File: src/rtl/core_seq.sv
// Multi-cycle instruction sequencer: fetch, decode, execute, optional data-memory
// access and write-back, with acknowledge timeouts and a sticky trap state.
module core_seq #(
  parameter int unsigned     XLEN     = 32,
  parameter logic [XLEN-1:0] RESET_PC = '0,
  parameter int unsigned     CNT_W    = 32,
  parameter int unsigned     TIMEOUT  = 255
) (
  input  logic             clk,
  input  logic             rst_n,
  // instruction memory
  output logic             imem_req,
  output logic [XLEN-1:0]  imem_addr,
  input  logic             imem_ack,
  input  logic [31:0]      imem_rdata,
  // decoder side
  output logic [31:0]      instr,
  input  logic             dec_mem,
  input  logic             dec_memw,
  input  logic             dec_regw,
  input  logic             dec_pcsrc,
  input  logic             dec_illegal,
  input  logic [XLEN-1:0]  alu_result,
  // data memory
  output logic             dmem_req,
  output logic             dmem_we,
  output logic [XLEN-1:0]  dmem_addr,
  input  logic             dmem_ack,
  // status
  output logic             rf_we,
  output logic             retire,
  output logic             trap,
  output logic [XLEN-1:0]  pc,
  output logic [CNT_W-1:0] instret
);

  localparam logic [2:0] S_FETCH  = 3'd0;
  localparam logic [2:0] S_DECODE = 3'd1;
  localparam logic [2:0] S_EXEC   = 3'd2;
  localparam logic [2:0] S_MEM    = 3'd3;
  localparam logic [2:0] S_WB     = 3'd4;
  localparam logic [2:0] S_TRAP   = 3'd5;

  localparam int unsigned     WAIT_W   = (TIMEOUT < 2) ? 1 : $clog2(TIMEOUT + 1);
  localparam logic [WAIT_W-1:0] WAIT_MAX = WAIT_W'(TIMEOUT);

  logic [2:0]        state_q,   state_d;
  logic [XLEN-1:0]   pc_q,      pc_d;
  logic [31:0]       instr_q,   instr_d;
  logic [CNT_W-1:0]  instret_q, instret_d;
  logic [WAIT_W-1:0] wait_q,    wait_d;
  logic [XLEN-1:0]   alu_q,     alu_d;
  logic              regw_q,    regw_d;
  logic              pcsrc_q,   pcsrc_d;
  logic              memw_q,    memw_d;

  logic [WAIT_W-1:0] wait_inc;
  logic              misalign;
  logic              wb_ok;

  assign wait_inc = wait_q + WAIT_W'(1);
  assign misalign = pcsrc_q && (alu_q[1:0] != 2'b00);
  assign wb_ok    = (state_q == S_WB) && !misalign;

  always_comb begin
    state_d   = state_q;
    pc_d      = pc_q;
    instr_d   = instr_q;
    instret_d = instret_q;
    wait_d    = wait_q;
    alu_d     = alu_q;
    regw_d    = regw_q;
    pcsrc_d   = pcsrc_q;
    memw_d    = memw_q;

    case (state_q)
      S_FETCH: begin
        if (imem_ack) begin
          instr_d = imem_rdata;
          state_d = S_DECODE;
        end else if (wait_inc == WAIT_MAX) begin
          state_d = S_TRAP;
        end else begin
          wait_d = wait_inc;
        end
      end
      S_DECODE: state_d = S_EXEC;
      S_EXEC: begin
        alu_d   = alu_result;
        regw_d  = dec_regw;
        pcsrc_d = dec_pcsrc;
        memw_d  = dec_memw;
        if (dec_illegal) begin
          state_d = S_TRAP;
        end else if (dec_mem) begin
          state_d = S_MEM;
          wait_d  = '0;
        end else begin
          state_d = S_WB;
        end
      end
      S_MEM: begin
        if (dmem_ack) begin
          state_d = S_WB;
        end else if (wait_inc == WAIT_MAX) begin
          state_d = S_TRAP;
        end else begin
          wait_d = wait_inc;
        end
      end
      S_WB: begin
        // A misaligned branch target faults without committing pc or instret.
        if (misalign) begin
          state_d = S_TRAP;
        end else begin
          pc_d      = pcsrc_q ? alu_q : pc_q + XLEN'(4);
          instret_d = instret_q + CNT_W'(1);
          wait_d    = '0;
          state_d   = S_FETCH;
        end
      end
      S_TRAP:  state_d = S_TRAP;
      default: state_d = S_TRAP;
    endcase
  end

  always_ff @(posedge clk or negedge rst_n) begin
    if (!rst_n) begin
      state_q   <= S_FETCH;
      pc_q      <= RESET_PC;
      instr_q   <= '0;
      instret_q <= '0;
      wait_q    <= '0;
      alu_q     <= '0;
      regw_q    <= 1'b0;
      pcsrc_q   <= 1'b0;
      memw_q    <= 1'b0;
    end else begin
      state_q   <= state_d;
      pc_q      <= pc_d;
      instr_q   <= instr_d;
      instret_q <= instret_d;
      wait_q    <= wait_d;
      alu_q     <= alu_d;
      regw_q    <= regw_d;
      pcsrc_q   <= pcsrc_d;
      memw_q    <= memw_d;
    end
  end

  // Gating with rst_n keeps the fetch request low for the whole reset window.
  assign imem_req  = rst_n && (state_q == S_FETCH);
  assign imem_addr = pc_q;
  assign instr     = instr_q;
  assign dmem_req  = (state_q == S_MEM);
  assign dmem_we   = (state_q == S_MEM) && memw_q;
  assign dmem_addr = alu_q;
  assign rf_we     = wb_ok && regw_q;
  assign retire    = wb_ok;
  assign trap      = (state_q == S_TRAP);
  assign pc        = pc_q;
  assign instret   = instret_q;

endmodule

File: config.mk
export PLATFORM = asap7
export DESIGN_NAME = core_seq
export DESIGN_NICKNAME = d
export VERILOG_FILES = /design/src/rtl/core_seq.sv
export SDC_FILE = /design/constraint.sdc
export NUM_CORES = 1
export LEC_CHECK = 0
export BUFFER_PORTS_ARGS = -buffer_cell BUFx4_ASAP7_75t_R
export CORE_MARGIN = 3
export CORE_UTILIZATION = 49
export CORNER = WC
export DETAILED_ROUTE_END_ITERATION = 6
export MAX_ROUTING_LAYER = M5
export PLACE_DENSITY = 0.79
export SLEW_MARGIN = 20
export SYNTH_ARGS = -nofsm -noshare
export SYNTH_HDL_FRONTEND = slang
export SYNTH_SLANG_ARGS = --single-unit
File: constraint.sdc
# times in ps, capacitances in fF
create_clock -name clk -period 450 [get_ports clk]
set_input_delay 45 -clock clk [delete_from_list [all_inputs] [get_ports clk]]
set_output_delay 45 -clock clk [all_outputs]
set_load 0.5 [all_outputs]
File: asap7_excerpts/config.mk
# Excerpt of asap7/config.mk
# A value set with ?= is a default, which the design's own settings replace.
export DONT_USE_CELLS          = *x1p*_ASAP7* *xp*_ASAP7*
export DONT_USE_CELLS          += SDF* ICG*
export IO_PLACER_H             ?= M4
export IO_PLACER_V             ?= M5
export PLACE_DENSITY ?= 0.60
export MIN_ROUTING_LAYER       ?= M2
export MIN_CLK_ROUTING_LAYER   ?= M4
export MAX_ROUTING_LAYER       ?= M7
File: asap7_excerpts/tech.lef
# Excerpt of asap7/lef/asap7_tech_1x_201209.lef
LAYER M1
  TYPE ROUTING ;
  DIRECTION VERTICAL ;
  PITCH 0.036 ;
  WIDTH 0.018 ;
END M1
LAYER M2
  TYPE ROUTING ;
  DIRECTION HORIZONTAL ;
  WIDTH 0.018 ;
  PITCH 0.045 0.036 ;
END M2
LAYER M3
  TYPE ROUTING ;
  DIRECTION VERTICAL ;
  PITCH 0.036 ;
  WIDTH 0.018 ;
END M3
LAYER M4
  TYPE ROUTING ;
  DIRECTION HORIZONTAL ;
  PITCH 0.048 ;
  WIDTH 0.024 ;
END M4
LAYER M5
  TYPE ROUTING ;
  DIRECTION VERTICAL ;
  PITCH 0.048 ;
  WIDTH 0.024 ;
END M5
LAYER M6
  TYPE ROUTING ;
  DIRECTION HORIZONTAL ;
  PITCH 0.064 ;
  WIDTH 0.032 ;
END M6
LAYER M7
  TYPE ROUTING ;
  DIRECTION VERTICAL ;
  PITCH 0.064 ;
  WIDTH 0.032 ;
  TYPE ROUTING ;
  DIRECTION VERTICAL ;
END M7
# Excerpt of asap7/lef/asap7sc7p5t_28_R_1x_220121a.lef
SITE asap7sc7p5t
  CLASS CORE ;
  SIZE 0.054 BY 0.270 ;
END asap7sc7p5t
File: asap7_excerpts/setRC.tcl
# Excerpt of asap7/setRC.tcl
# Resistance in kohm and capacitance in fF, per um of wire. Final timing uses extracted values instead.
set_layer_rc -layer M2 -resistance 4.62311E-02 -capacitance 1.84542E-01
set_layer_rc -layer M3 -resistance 3.63251E-02 -capacitance 1.53955E-01
set_layer_rc -layer M4 -resistance 2.03083E-02 -capacitance 1.89434E-01
set_layer_rc -layer M5 -resistance 1.93005E-02 -capacitance 1.71593E-01
set_layer_rc -layer M6 -resistance 1.18619E-02 -capacitance 1.76146E-01
set_layer_rc -layer M7 -resistance 1.25311E-02 -capacitance 1.47030E-01
set_wire_rc -signal -resistance 3.23151E-02 -capacitance 1.73323E-01
set_wire_rc -clock -resistance 5.13971E-02 -capacitance 1.44549E-01
File: asap7_excerpts/cells.lib
/* An excerpt, not the whole library; the values are those that the flow read. Cells: for some kinds
   of gate, the type with the most total area after synthesis of run 1. It also covers part of the
   worst setup path after layout of run 1. Delay tables are given for some arcs of that path, cut to
   the rows and columns near its slews and loads. Where several tables fit an arc's edges, the
   slowest sets its delay; tables that set no delay on this path are left out. Further tables are
   examples, with their first few index points only. Units and nominal conditions, the same in each
   file, are given once. Everything else is left out. */
/* asap7/lib/NLDM/asap7sc7p5t_AO_RVT_SS_nldm_211120.lib.gz */
library (asap7sc7p5t_AO_RVT_SS_nldm_211120) {
  delay_model : table_lookup;
  capacitive_load_unit (1,ff);
  leakage_power_unit : "1pW";
  time_unit : "1ps";
  voltage_unit : "1V";
  nom_temperature : 100;
  nom_voltage : 0.63;
  operating_conditions (PVT_0P63V_100C) {
    process : 1;
    temperature : 100;
    voltage : 0.63;
  }
  power_lut_template (power_template_7x7_x1) {
    variable_1 : input_transition_time;
    variable_2 : total_output_net_capacitance;
  }
  cell (AO21x1_ASAP7_75t_R) {
    area : 0.08748;
    leakage_power () {
      value : 1595.57;
    }
    pin (Y) {
      direction : output;
      function : "(A1 * A2) + (B)";
      internal_power () {
        related_pin : "B";
        when : "(!A1 * !A2)";
        rise_power (power_template_7x7_x1) {
          index_1 ("5, 10, 20");
          index_2 ("0.72, 1.44");
          values ( \
            "0.0825674, 0.085276", \
            "0.0801757, 0.0829891", \
            "0.0757783, 0.0782676" \
          );
        }
      }
    }
    pin (A1) {
      direction : input;
      capacitance : 0.514506;
    }
    pin (A2) {
      direction : input;
      capacitance : 0.528252;
    }
    pin (B) {
      direction : input;
      capacitance : 0.529141;
    }
  }
}
/* asap7/lib/NLDM/asap7sc7p5t_INVBUF_RVT_SS_nldm_220122.lib.gz */
library (asap7sc7p5t_INVBUF_RVT_SS_nldm_211120) {
  lu_table_template (delay_template_7x7_x1) {
    variable_1 : input_net_transition;
    variable_2 : total_output_net_capacitance;
  }
  cell (BUFx2_ASAP7_75t_R) {
    area : 0.0729;
    leakage_power () {
      value : 1885.9;
    }
    pin (Y) {
      direction : output;
      function : "A";
    }
    pin (A) {
      direction : input;
      capacitance : 0.5065;
    }
  }
  cell (BUFx3_ASAP7_75t_R) {
    area : 0.08748;
    pin (Y) {
      direction : output;
      function : "A";
      timing () {
        related_pin : "A";
        timing_sense : positive_unate;
        timing_type : combinational;
        cell_fall (delay_template_7x7_x1) {
          index_1 ("20, 40, 80");
          index_2 ("1.44, 2.88");
          values ( \
            "30.0864, 33.4763", \
            "37.0392, 40.4033", \
            "47.6339, 51.3206" \
          );
        }
      }
    }
    pin (A) {
      direction : input;
      capacitance : 0.587707;
    }
  }
  cell (INVx1_ASAP7_75t_R) {
    area : 0.04374;
    leakage_power () {
      value : 707.158;
    }
    pin (Y) {
      direction : output;
      function : "!A";
    }
    pin (A) {
      direction : input;
      capacitance : 0.578766;
    }
  }
  cell (INVx2_ASAP7_75t_R) {
    area : 0.05832;
    pin (Y) {
      direction : output;
      function : "!A";
      timing () {
        related_pin : "A";
        timing_sense : negative_unate;
        timing_type : combinational;
        cell_fall (delay_template_7x7_x1) {
          index_1 ("20, 40, 80");
          index_2 ("1.44, 2.88");
          values ( \
            "12.669, 16.7959", \
            "17.0873, 22.8326", \
            "23.0666, 31.2309" \
          );
        }
      }
    }
    pin (A) {
      direction : input;
      capacitance : 1.10936;
    }
  }
}
/* asap7/lib/NLDM/asap7sc7p5t_SEQ_RVT_SS_nldm_220123.lib */
library (asap7sc7p5t_SEQ_RVT_SS_nldm_220123) {
  lu_table_template (delay_template_7x7) {
    variable_1 : input_net_transition;
    variable_2 : total_output_net_capacitance;
  }
  power_lut_template (passive_power_template_7x1) {
    variable_1 : input_transition_time;
  }
  cell (DFFASRHQNx1_ASAP7_75t_R) {
    area : 0.37908;
    leakage_power () {
      value : 4004.39;
    }
    pin (QN) {
      direction : output;
      function : "IQN";
      timing () {
        related_pin : "CLK";
        timing_sense : non_unate;
        timing_type : rising_edge;
        cell_rise (delay_template_7x7) {
          index_1 ("10, 20, 40");
          index_2 ("1.44, 2.88");
          values ( \
            "85.3986, 98.8772", \
            "89.1247, 102.605", \
            "96.0466, 109.524" \
          );
        }
      }
    }
    pin (CLK) {
      direction : input;
      capacitance : 0.433982;
      internal_power () {
        when : "(!D * !RESETN * !SETN * !QN)";
        rise_power (passive_power_template_7x1) {
          index_1 ("5, 10, 20");
          values ( \
            "0.212268, 0.210696, 0.208206" \
          );
        }
      }
    }
    pin (D) {
      direction : input;
      capacitance : 0.527811;
    }
    pin (RESETN) {
      direction : input;
      capacitance : 0.704025;
    }
    pin (SETN) {
      direction : input;
      capacitance : 1.02641;
    }
    ff (IQN,IQNN) {
      clear : "!SETN";
      clocked_on : "CLK";
      next_state : "!D";
      preset : "!RESETN";
    }
  }
}
/* asap7/lib/NLDM/asap7sc7p5t_SIMPLE_RVT_SS_nldm_211120.lib.gz */
library (asap7sc7p5t_SIMPLE_RVT_SS_nldm_211120) {
  lu_table_template (delay_template_7x7_x1) {
    variable_1 : input_net_transition;
    variable_2 : total_output_net_capacitance;
  }
  cell (NOR2x1_ASAP7_75t_R) {
    area : 0.08748;
    leakage_power () {
      value : 1352.53;
    }
    pin (Y) {
      direction : output;
      function : "(!A * !B)";
    }
    pin (A) {
      direction : input;
      capacitance : 0.940205;
    }
    pin (B) {
      direction : input;
      capacitance : 0.955654;
    }
  }
  cell (OR4x1_ASAP7_75t_R) {
    area : 0.10206;
    pin (Y) {
      direction : output;
      function : "(A) + (B) + (C) + (D)";
      timing () {
        related_pin : "C";
        timing_sense : positive_unate;
        timing_type : combinational;
        cell_fall (delay_template_7x7_x1) {
          index_1 ("5, 10, 20, 40");
          index_2 ("1.44, 2.88");
          values ( \
            "62.1563, 72.2673", \
            "63.1459, 73.2411", \
            "65.0076, 75.1061", \
            "68.4598, 78.5703" \
          );
        }
      }
      timing () {
        related_pin : "D";
        timing_sense : positive_unate;
        timing_type : combinational;
        cell_fall (delay_template_7x7_x1) {
          index_1 ("10, 20");
          index_2 ("0.72, 1.44, 2.88, 5.76, 11.52");
          values ( \
            "57.9101, 64.2198, 74.318, 91.0416, 120.609", \
            "59.705, 66.0229, 76.118, 92.8381, 122.403" \
          );
        }
      }
    }
    pin (A) {
      direction : input;
      capacitance : 0.553988;
    }
    pin (B) {
      direction : input;
      capacitance : 0.50988;
    }
    pin (C) {
      direction : input;
      capacitance : 0.505853;
    }
    pin (D) {
      direction : input;
      capacitance : 0.524946;
    }
  }
  cell (XNOR2x2_ASAP7_75t_R) {
    area : 0.16038;
    pin (Y) {
      direction : output;
      function : "(A * B) + (!A * !B)";
      timing () {
        related_pin : "B";
        timing_sense : negative_unate;
        timing_type : combinational;
        when : "!A";
        cell_rise (delay_template_7x7_x1) {
          index_1 ("20, 40");
          index_2 ("1.44, 2.88, 5.76");
          values ( \
            "46.7809, 52.0103, 61.6559", \
            "52.4053, 57.6436, 67.4198" \
          );
        }
      }
    }
    pin (A) {
      direction : input;
      capacitance : 0.902191;
    }
    pin (B) {
      direction : input;
      capacitance : 0.858791;
    }
  }
}
Yosys cells after proc, flatten, opt, wreduce, memory -nomap -nowiden
Cells that the tools add are included.

Register bits: 142. Input port bits: 73. Output and inout bits: 166. Logic and storage cells: 51.

Add/sub/neg operators: 3. Equality and inequality tests: 11. Muxes and demuxes: 15. Bitwise gates (word level): 1. Reduce and logical (&&, ||, !) cells: 12.

Operators with widths (count): $mux W8 (6); $add A32 B1 Y32 const B (1); $add A32 B3 Y32 const B (1); $mux W32 (1); $pmux W8 S4 (1); $mux W3 (6); $pmux W3 S5 (1); $ne A2 B2 Y1 const B (5); $add A8 B1 Y8 const B (1); $eq A8 B8 Y1 const B (1); $eq A3 B2 Y1 const B (2); $eq A3 B3 Y1 const B (2); $reduce_and A6 Y1 (1); $logic_and A1 B1 Y1 (5); $reduce_and A2 Y1 (2); $reduce_bool A4 Y1 (1); $eq A3 B1 Y1 const B (1); $logic_not A3 Y1 (1); $reduce_bool A2 Y1 (1); $logic_not A1 Y1 (1); $not A1 Y1 (1).

Logic depth before layout (Yosys ltp)
Gate-level depths: netlist of run 1.

Depth in word-level cells: 5. Gate-level depth with buffers: 8. Gate-level depth less buffers: 6.

Worst setup path after synthesis of run 1
No wires, ideal clock.

Kind: reg-to-reg. Start: register pc_q[2], in the netlist imem_addr[2]. End: register pc_q[19], in the netlist imem_addr[19]. Library setup time: 10.6 ps. Arrival: 480.4 ps. Required time: 439.4 ps. Setup slack: -40.9 ps. Stages on the path, launching flop included: 8. Buffers on the path: 2. Clock period less this slack: 490.9 ps. Path through: DFFASRHQNx1 > OR4x1 > BUFx6f > OR3x2 > OR4x1 > OR3x1 > OA211x2 > BUFx6f.

Word-level cells in the longest chain between the ends: 2.

RTL lines: from (decl) (RTL line 48) `logic [XLEN-1:0] pc_q, pc_d;`; from (signal assigned) (RTL line 140) `pc_q <= pc_d;`; $add A32 B3 Y32 (RTL line 116) `pc_d = pcsrc_q ? alu_q : pc_q + XLEN'(4);`; $mux W32 (RTL line 116).

No other way between the ends. A chain may end at the register's enable or synchronous reset.

Worst setup path after layout of run 1
Start: register state_q[0]. End: register instret_q[15], in the netlist instret[15].

Word-level cells in the longest chain between the ends: 2.

RTL lines: from (decl) (RTL line 47) `logic [2:0] state_q, state_d;`; from (signal assigned) (RTL line 139) `state_q <= state_d;`; $eq A3 B3 Y1 (RTL line 76) `case (state_q)`; $reduce_and A2 Y1 (no source line); to (signal assigned) (RTL line 142) `instret_q <= instret_d;`; to (decl) (RTL line 50) `logic [CNT_W-1:0] instret_q, instret_d;`.

No other way between the ends.

Cells and area after synthesis of run 1, for the excerpt's cell types
Cells by type: DFFASRHQNx1 (count 142, area 53.829 sq um); AO21x1 (count 91, area 7.961 sq um); NOR2x1 (count 82, area 7.173 sq um); INVx1 (count 145, area 6.342 sq um); BUFx2 (count 64, area 4.666 sq um); XNOR2x2 (count 28, area 4.491 sq um); OR4x1 (count 37, area 3.776 sq um); BUFx3 (count 3, area 0.262 sq um); INVx2 (count 2, area 0.117 sq um); types not in the excerpt (32) (count 202, area 22.643 sq um); all cells (count 796, area 111.260 sq um).

Worst setup path after layout of run 1, arc by arc
Extracted parasitics: loads include the wires, and delays are computed at the effective capacitance, not at the whole load.

Kind: reg-to-reg. Launch clock arrival: 122.3 ps.

Arcs: DFFASRHQNx1 (arc CLK -> QN, edges rise -> rise, input wire delay 0.0 ps, slew at the input 22.7 ps, fanout 2, output load 1.97 fF, cell delay 94.9 ps); INVx2 (arc A -> Y, edges rise -> fall, input wire delay 0.2 ps, slew at the input 49.7 ps, fanout 2, output load 1.54 fF, cell delay 18.9 ps); OR4x1 (arc C -> Y, edges fall -> fall, input wire delay 0.1 ps, slew at the input 19.5 ps, fanout 2, output load 1.94 fF, cell delay 68.4 ps); BUFx3 (arc A -> Y, edges fall -> fall, input wire delay 0.2 ps, slew at the input 36.1 ps, fanout 2, output load 1.50 fF, cell delay 35.8 ps); OR4x1 (arc D -> Y, edges fall -> fall, input wire delay 0.1 ps, slew at the input 13.2 ps, fanout 6, output load 4.20 fF, cell delay 82.1 ps); BUFx3 (arc A -> Y, edges fall -> fall, input wire delay 0.7 ps, slew at the input 60.1 ps, fanout 1, output load 0.66 fF, cell delay 40.4 ps); OR4x1 (arc D -> Y, edges fall -> fall, input wire delay 0.1 ps, slew at the input 12.1 ps, fanout 1, output load 0.84 fF, cell delay 59.4 ps); XNOR2x2 (arc B -> Y, edges fall -> rise, input wire delay 0.1 ps, slew at the input 23.3 ps, fanout 1, output load 0.86 fF, cell delay 45.6 ps).

Arrival: 569.4 ps. Required time: 540.5 ps. Setup slack: -28.9 ps.

==> impl_metrics.yaml, run 1 <==
worst_setup_path:
  path_max_fanout: 6
  endpoint_kind: "flip-flop"
  worstSetupStartpointType: "flip-flop"
  r2r_slack_ps: -29
  path_class: "reg2reg"
  worstPathArrival_ps: 569
  crit_required_ps: 541
logic_synthesis:
  synth-seq-cells: 142
  yosys.area.top_type_share: 0.4838
  async_reset_ff_frac: 1.000
  synth.avg_cell_area_um2: 0.1398
  ys_warn_count: 1
  synthTopCellsByArea: "DFFASRHQNx1 48%, AO21x1 7.2%, NOR2x1 6.4%, INVx1 5.7%, BUFx2 4.2%"
  yosysUniqueCellTypes: 41
  yosysTopAreaCell: "DFFASRHQNx1"
  synthCells: 796
  synthFlopType: "DFFASRHQNx1"
  syn_area_um2: 111.3
  ys_seq_area_frac: 0.4838
grt:
  grt_pass1_wl_um: 5005
  grt_overflow: 0
  grt_pass1_vias: 8957
  grt_max_degree: 71
  grt_usage: 0.1161
cts:
  clk_path_buf_depth: 2
  cts_root_buffer: "BUFx4"
  cts_tree: "done"
  cts_buffers: 17
  worstSkewPairLatency_ps: 123
  cts.htree.levels: 4
  cts_sinks: 142
  clk_pin_slew_worst_paths_ps: 25
place:
  place_ws_ps: -6.633
  place_area_um2: 147.5
  io_buffers: 238
  dp_hpwl_um: 2557
  routabilityCongestion: 0.6328
  dp_cells: 1310
timing:
  worst_slew_pin_slew_ps: 225.8
  fin_crit_sh: 1.064
  finClkSkew_ps: 8.339
  fin_crit_ps: 478.9
  setup_violations: 19
  final.setup.worst_slack_ps: -28.87
  fmax_mhz: 2088
  hold_viol_final: 0
  relSlewSlack: 0.2943
  rsz0062_at_grt: "yes"
  slew_violations: 0
  tns_ps: -258.4
drt:
  drt-initial-drc-count: 255
  ant_nets: 0
  routed_wl_um: 3381
  wl_per_cell_um: 2.248
  via_count: 9884
  drc: 0
  via_per_inst: 6.572
  first_pass_iters: 4
layout:
  syn2layout_area_growth_pct: 48.80
  fillers: 1020
  multi_input_area_um2: 45.39
  final_cell_area_um2: 165.6
  antennaDiodeCount: 0
  layout_commonest_cell: "BUFx4"
  final_cell_mix: "235 x BUFx4, 227 x BUFx2, 143 x INVx1"
  drive_gt1_frac: 0.4413
  seq_area_um2: 53.83
  fin_cells: 1504
  layout.nets: 1457
floorplanning:
  ioPinCount: 239
  rows: 54
  start_util: 0.5083
  core_region_area_um2: 218.9
  die_w_um: 21.07
  die_area_um2: 443.9
  die_y_um: 21.07
run_status:
  failed_checks: "setup timing"
  status: "finished with violations"
pwr:
  power_density_nw_per_um2: 9524
  total_power_mw: 1.577
  leakage_nw: 2004
  peakVddDrop_mv: 3.422
run:
  cap_violations: 0
worst_hold_path:
  worstHoldPathType: "in2reg"
## layer usage
layer | vias up | routed length, um | global-route usage
M5 | 0 | 178 | 0.02741
M2 | 5277 | 1051 | 0.1727
M3 | 793 | 1743 | 0.1940
M7 | - | 0 | -
M1 | 3639 | - | -
M4 | 175 | 406 | 0.03791
M6 | 0 | 0 | -
## worst max-delay path, stage by stage, from the launching register on
cell         delay [ps]
DFFASRHQNx1          95
INVx2                19
OR4x1                68
BUFx3                36
OR4x1                82
BUFx3                40
OR4x1                59
XNOR2x2              46
## flip-flops by register name, indices dropped and copies added, names as in the netlist
name and flops:
regw_q 1, instret 32, memw_q 1, dmem_addr 32
imem_addr 32, pcsrc_q 1, instr 32, state_q 3
wait_q 8
## stage by stage
step,hold slack [ps],util
2_1_floorplan,16.75,-
3_3_place_gp,52.65,0.6740
3_5_place_dp,52.55,0.6740
4_1_cts,2.927,0.7457
5_1_grt,6.175,0.7564
6_report,14.37,0.7564
## final cells by class
type	count	area share
Sequential cell	142	0.3251
Multi-Input combinational cell	433	0.2742
Timing Repair Buffer	501	0.2762
Tap cell	108	0.01902
Tie cell	142	0.03752
Clock inverter	12	0.006605
Inverter	147	0.03954
Clock buffer	19	0.02184
## path summary, 6_finish.rpt
path | from | to | depth (start not counted)
worst max-delay path | state_q[0] | instret[15] | 7
worst min-delay path | alu_result[8] | dmem_addr[8] | 4
worst max register to register | state_q[0] | instret[15] | 7
worst min register to register | dmem_addr[12] | imem_addr[12] | 1
max in group asynchronous | rst_n | instr[22] | 4
min in group asynchronous | rst_n | imem_addr[18] | 4
## power breakdown
part	switching (mW)	internal, mW	total (mW)
sequential	0.0773	0.400	0.478
combinational	0.364	0.470	0.836
clock	0.121	0.141	0.263
total	0.563	1.01	1.58
## logic make-up after synthesis
| kind of cell | share of synthesized area |
|---|---|
| compound gates | 0.1608 |
| flops | 0.4838 |
| buf+inv | 0.1099 |
| simple gates | 0.1970 |
| xor+xnor | 0.04809 |
| other cells | 0.0003931 |
## cell usage after synthesis (all sizes together) (8+ instances only)
cell	n
INV	147
BUF	73
OA211	8
OR4	39
NAND2	16
XNOR2	32
OAI21	14
AND3	14
AND2	10
OR3	32
AO21	91
OR5	18
OR2	11
DFFASRHQN	142
NOR2	82
AOI21	10
## timing repair
| item | CTS | global route |
|---|---|---|
| setup buffers | 7 | 16 |
| resized for setup | 16 | 30 |
| hold endpoints to repair | 101 | 2 |
| pin swaps | 9 | 21 |
| setup endpoints to repair | 19 | 35 |
| hold buffers | 139 | 1 |
Note: power is estimated with default switching activity, not from simulation.
==> run 2: changes to the inputs <==
--- a/config.mk
+++ b/config.mk
@@ -12,6 +12,7 @@
 export DETAILED_ROUTE_END_ITERATION = 6
 export MAX_ROUTING_LAYER = M5
 export PLACE_DENSITY = 0.79
+export SKIP_CTS_REPAIR_TIMING = 1
 export SLEW_MARGIN = 20
 export SYNTH_ARGS = -nofsm -noshare
 export SYNTH_HDL_FRONTEND = slang
==> impl_metrics.yaml, run 2 (synthesis gave the netlist of run 1 again) <==
place:
  io_buffers: 238
  routabilityCongestion: 0.6328
  place_area_um2: 147.5
  dp_cells: 1310
  dp_hpwl_um: 2557
cts:
  cts_sinks: 142
  worstSkewPairLatency_ps: 123
  cts.htree.levels: 4
  cts_tree: "done"
  cts_root_buffer: "BUFx4"
  cts_buffers: 17
  clk_pin_slew_worst_paths_ps: 23
  clk_path_buf_depth: 2
worst_setup_path:
  crit_required_ps: 540
  path_class: "reg2reg"
  path_max_fanout: 4
  endpoint_kind: "flip-flop"
  worstPathArrival_ps: 562
  worstSetupStartpointType: "flip-flop"
drt:
  via_count: 9791
  routed_wl_um: 3382
  first_pass_iters: 4
  wl_per_cell_um: 2.244
  via_per_inst: 6.497
  ant_nets: 0
  drc: 0
  drt-initial-drc-count: 224
grt:
  grt_pass1_vias: 8077
  grt_max_degree: 71
  grt_usage: 0.1073
  grt_overflow: 0
  grt_pass1_wl_um: 4597
timing:
  slew_violations: 0
  rsz0062_at_grt: "yes"
  worst_slew_pin_slew_ps: 237.0
  fmax_mhz: 2121
  finClkSkew_ps: 8.055
  setup_violations: 18
  relSlewSlack: 0.2592
  final.setup.worst_slack_ps: -21.40
  fin_crit_sh: 1.048
  whs_ps: 14.67
  tns_ps: -213.5
  fin_crit_ps: 471.4
  hold_viol_final: 0
pwr:
  internal_power_mw: 1.015
  power_density_nw_per_um2: 9536
  leakage_nw: 2000
  peakVddDrop_mv: 3.526
  p_switching_mw: 0.5624
  swShare: 0.3562
  clkPwrFrac: 0.166
  p_seq_frac: 0.303
  combinationalPowerShare: 0.531
floorplanning:
  die_w_um: 21.07
  start_util: 0.5083
  ioPinCount: 239
  rows: 54
  core_region_area_um2: 218.9
  die_area_um2: 443.9
  die_y_um: 21.07
layout:
  layout.nets: 1460
  drive_gt1_frac: 0.4410
  fin_util: 0.7566
  final_cell_mix: "236 x BUFx4, 228 x BUFx2, 143 x INVx1"
  final_cell_area_um2: 165.6
  syn2layout_area_growth_pct: 48.84
  layout_commonest_cell: "BUFx4"
  fillers: 1012
  antennaDiodeCount: 0
  fin_cells: 1507
run_status:
  status: "finished with violations"
  failed_checks: "setup timing"
worst_hold_path:
  worstHoldPathType: "in2reg"
run:
  cap_violations: 0
run 2: metal layers:
layer | vias to the layer above | part of all wire | global-route usage | routed length [um]
M1 | 3645 | - | - | -
M2 | 5237 | 0.30 | 0.1582 | 1021
M3 | 727 | 0.52 | 0.1732 | 1744
M4 | 182 | 0.13 | 0.04082 | 430
M5 | 0 | 0.055 | 0.02940 | 185
M6 | 0 | 0 | - | 0
M7 | - | 0 | - | 0
run 2: final timing paths:
check,slack (ps),cells past startpoint,end,startpoint
max in group asynchronous,336,4,imem_addr[26],rst_n
max,-21,7,instret[26],dmem_addr[0]
min reg2reg,90,1,imem_addr[12],dmem_addr[12]
min,15,5,state_q[2],imem_ack
max reg2reg,-21,7,instret[26],dmem_addr[0]
min in group asynchronous,22,4,imem_addr[18],rst_n
run 2: power groups by stage:
| stage | Clock, mW | Combinational (mW) | Sequential, mW |
|---|---|---|---|
| 3_3_place_gp | 0 | 0.777 | 0.479 |
| 6_report | 0.262 | 0.839 | 0.478 |
| 5_1_grt | 0.275 | 0.883 | 0.484 |
| 4_1_cts | 0.264 | 0.788 | 0.476 |
| 3_5_place_dp | 0 | 0.785 | 0.481 |
| 2_1_floorplan | 0 | 0.455 | 0.488 |
run 2: final cells by class:
cell class | instances | area (um2) | area share
Timing Repair Buffer | 504 | 45.87 | 0.2770
Multi-Input combinational cell | 433 | 45.31 | 0.2736
Tap cell | 108 | 3.149 | 0.01902
Clock buffer | 19 | 3.616 | 0.02183
Sequential cell | 142 | 53.83 | 0.3251
Tie cell | 142 | 6.211 | 0.03751
Clock inverter | 12 | 1.094 | 0.006603
Inverter | 147 | 6.517 | 0.03936
run 2: worst max-delay path: stages (launching register included):
cell	delay, ps
DFFASRHQNx1	93
AOI21x1	25
OR4x1	64
BUFx3	37
BUFx6f	27
OR5x1	81
OR4x1	65
XNOR2x2	45
run 2: per-stage QoR:
stage | total power, mW | setup slack, ps
2_1_floorplan | 0.9428 | -39.12
3_3_place_gp | 1.256 | 0.2372
3_5_place_dp | 1.266 | -6.633
5_1_grt | 1.641 | -32.60
6_report | 1.579 | -21.40
4_1_cts | 1.529 | -93.30
==> run 3: changes to the inputs <==
--- a/config.mk
+++ b/config.mk
@@ -6,12 +6,15 @@
 export NUM_CORES = 1
 export LEC_CHECK = 0
 export BUFFER_PORTS_ARGS = -buffer_cell BUFx4_ASAP7_75t_R
+export CAP_MARGIN = 5
+export CELL_PAD_IN_SITES_DETAIL_PLACEMENT = 0
+export CELL_PAD_IN_SITES_GLOBAL_PLACEMENT = 1
 export CORE_MARGIN = 3
-export CORE_UTILIZATION = 49
+export CORE_UTILIZATION = 38
 export CORNER = WC
 export DETAILED_ROUTE_END_ITERATION = 6
 export MAX_ROUTING_LAYER = M5
-export PLACE_DENSITY = 0.79
+export PLACE_DENSITY_LB_ADDON = 0.1
 export SKIP_CTS_REPAIR_TIMING = 1
 export SLEW_MARGIN = 20
 export SYNTH_ARGS = -nofsm -noshare
==> impl_metrics.yaml, run 3 (synthesis gave the netlist of run 1 again) <==
run_status:
  status: "finished with violations"
  failed_checks: "setup timing"
drt:
  first_pass_iters: 4
  wl_m4_um: 322
  wl_per_cell_um: 2.265
  ant_nets: 0
  drc: 0
  via_per_inst: 6.205
  drt-initial-drc-count: 238
  routed_wl_um: 3434
  drt-m2-wl_um: 1356
  wl_m3_um: 1578
  via_count: 9407
cts:
  cts_tree: "done"
  cts_sinks: 142
  clk_pin_slew_worst_paths_ps: 25
  clk_path_buf_depth: 2
  cts_root_buffer: "BUFx4"
  cts.htree.levels: 4
  worstSkewPairLatency_ps: 126
  cts_buffers: 17
pwr:
  total_power_mw: 1.576
  peakVddDrop_mv: 3.950
  power_density_nw_per_um2: 9533
  leakage_nw: 1988
place:
  dp_hpwl_um: 2695
  place_ws_ps: -4.977
  routabilityCongestion: 0.6067
  place_area_um2: 147.9
  io_buffers: 238
  dp_cells: 1326
worst_setup_path:
  endpoint_kind: "flip-flop"
  path_max_fanout: 5
  crit_required_ps: 544
  worstSetupStartpointType: "flip-flop"
  worstPathArrival_ps: 568
  reg2regPathDepth: 7
  path_class: "reg2reg"
layout:
  syn2layout_area_growth_pct: 48.63
  final_cell_area_um2: 165.4
  final_cell_mix: "236 x BUFx4, 227 x BUFx2, 143 x INVx1"
  fin_cells: 1516
  drive_gt1_frac: 0.4375
  layout.nets: 1452
  antennaDiodeCount: 0
  layout_commonest_cell: "BUFx4"
timing:
  worst_slew_pin_slew_ps: 132.5
  fin_crit_sh: 1.053
  final.setup.worst_slack_ps: -24.05
  slew_violations: 0
  finClkSkew_ps: 8.768
  whs_ps: 11.29
  fmax_mhz: 2109
  rsz0062_at_grt: "yes"
  hold_viol_final: 0
  relSlewSlack: 0.5860
  setup_violations: 20
  fin_crit_ps: 474.1
worst_hold_path:
  worstHoldPathType: "in2reg"
  whs_path_depth: 5
floorplanning:
  die_area_um2: 534.1
  start_util: 0.3895
  die_y_um: 23.11
  ioPinCount: 239
  die_w_um: 23.11
  core_region_area_um2: 285.7
  rows: 62
grt:
  grt_max_degree: 44
  grt_usage: 0.09537
  grt_pass1_wl_um: 4837
  grt_overflow: 0
  grt_pass1_vias: 7863
run:
  cap_violations: 0
-- run 3: cell types whose count changed in the layout (fill, tap and decap cells not counted), moves of 2 or more --
cell,change
BUFx10,+2
BUFx4f,-2
BUFx5,+2
BUFx6f,-8
INVx5,-2
INVx6,+2
-- run 3: final cells by class --
class | count | area (um2)
tap | 124 | 3.616
clock inverter | 11 | 0.9914
sequential | 142 | 53.83
timing repair buffer | 496 | 44.89
fill | 1585 | 120.3
multi-input combinational | 433 | 45.26
inverter | 147 | 6.546
tie | 142 | 6.211
clock buffer | 21 | 4.024
-- run 3: metrics by stage --
stage	setup TNS (ps)	utilization
6_report	-264.7	0.5789
5_1_grt	-564.3	0.5789
4_1_cts	-336.5	0.5353
3_5_place_dp	-21.94	0.5178
3_3_place_gp	0	0.5178
2_1_floorplan	-190.8	-
-- run 3: critical path, cell delays in order, from the launching register on --
cell         delay (ps)
DFFASRHQNx1          95
AOI21x1              26
OR4x1                63
BUFx2                38
BUFx3                32
OR5x1                80
OR4x1                62
XNOR2x2              45
-- run 3: final timing paths --
kind	slack (ps)	end	startpoint
hold reg to reg	87	imem_addr[12]	dmem_addr[12]
hold / removal	11	state_q[0]	dmem_ack
max in group asynchronous	351	imem_addr[11]	rst_n
setup reg to reg	-24	instret[25]	dmem_addr[1]
setup / recovery	-24	instret[25]	dmem_addr[1]
min in group asynchronous	20	dmem_addr[24]	rst_n
-- run 3: power by group --
part	internal, mW	switching [mW]	total (mW)
Combinational	0.463	0.358	0.823
Clock	0.155	0.122	0.277
Sequential	0.400	0.0760	0.477
Total	1.02	0.556	1.58
-- run 3: metal layers --
metal,up-vias,part of all wire,GRT usage
M3,528,0.46,0.1341
M1,3630,-,-
M2,5097,0.39,0.1657
M7,-,0,-
M5,0,0.052,0.02688
M4,152,0.094,0.03310
M6,0,0,-
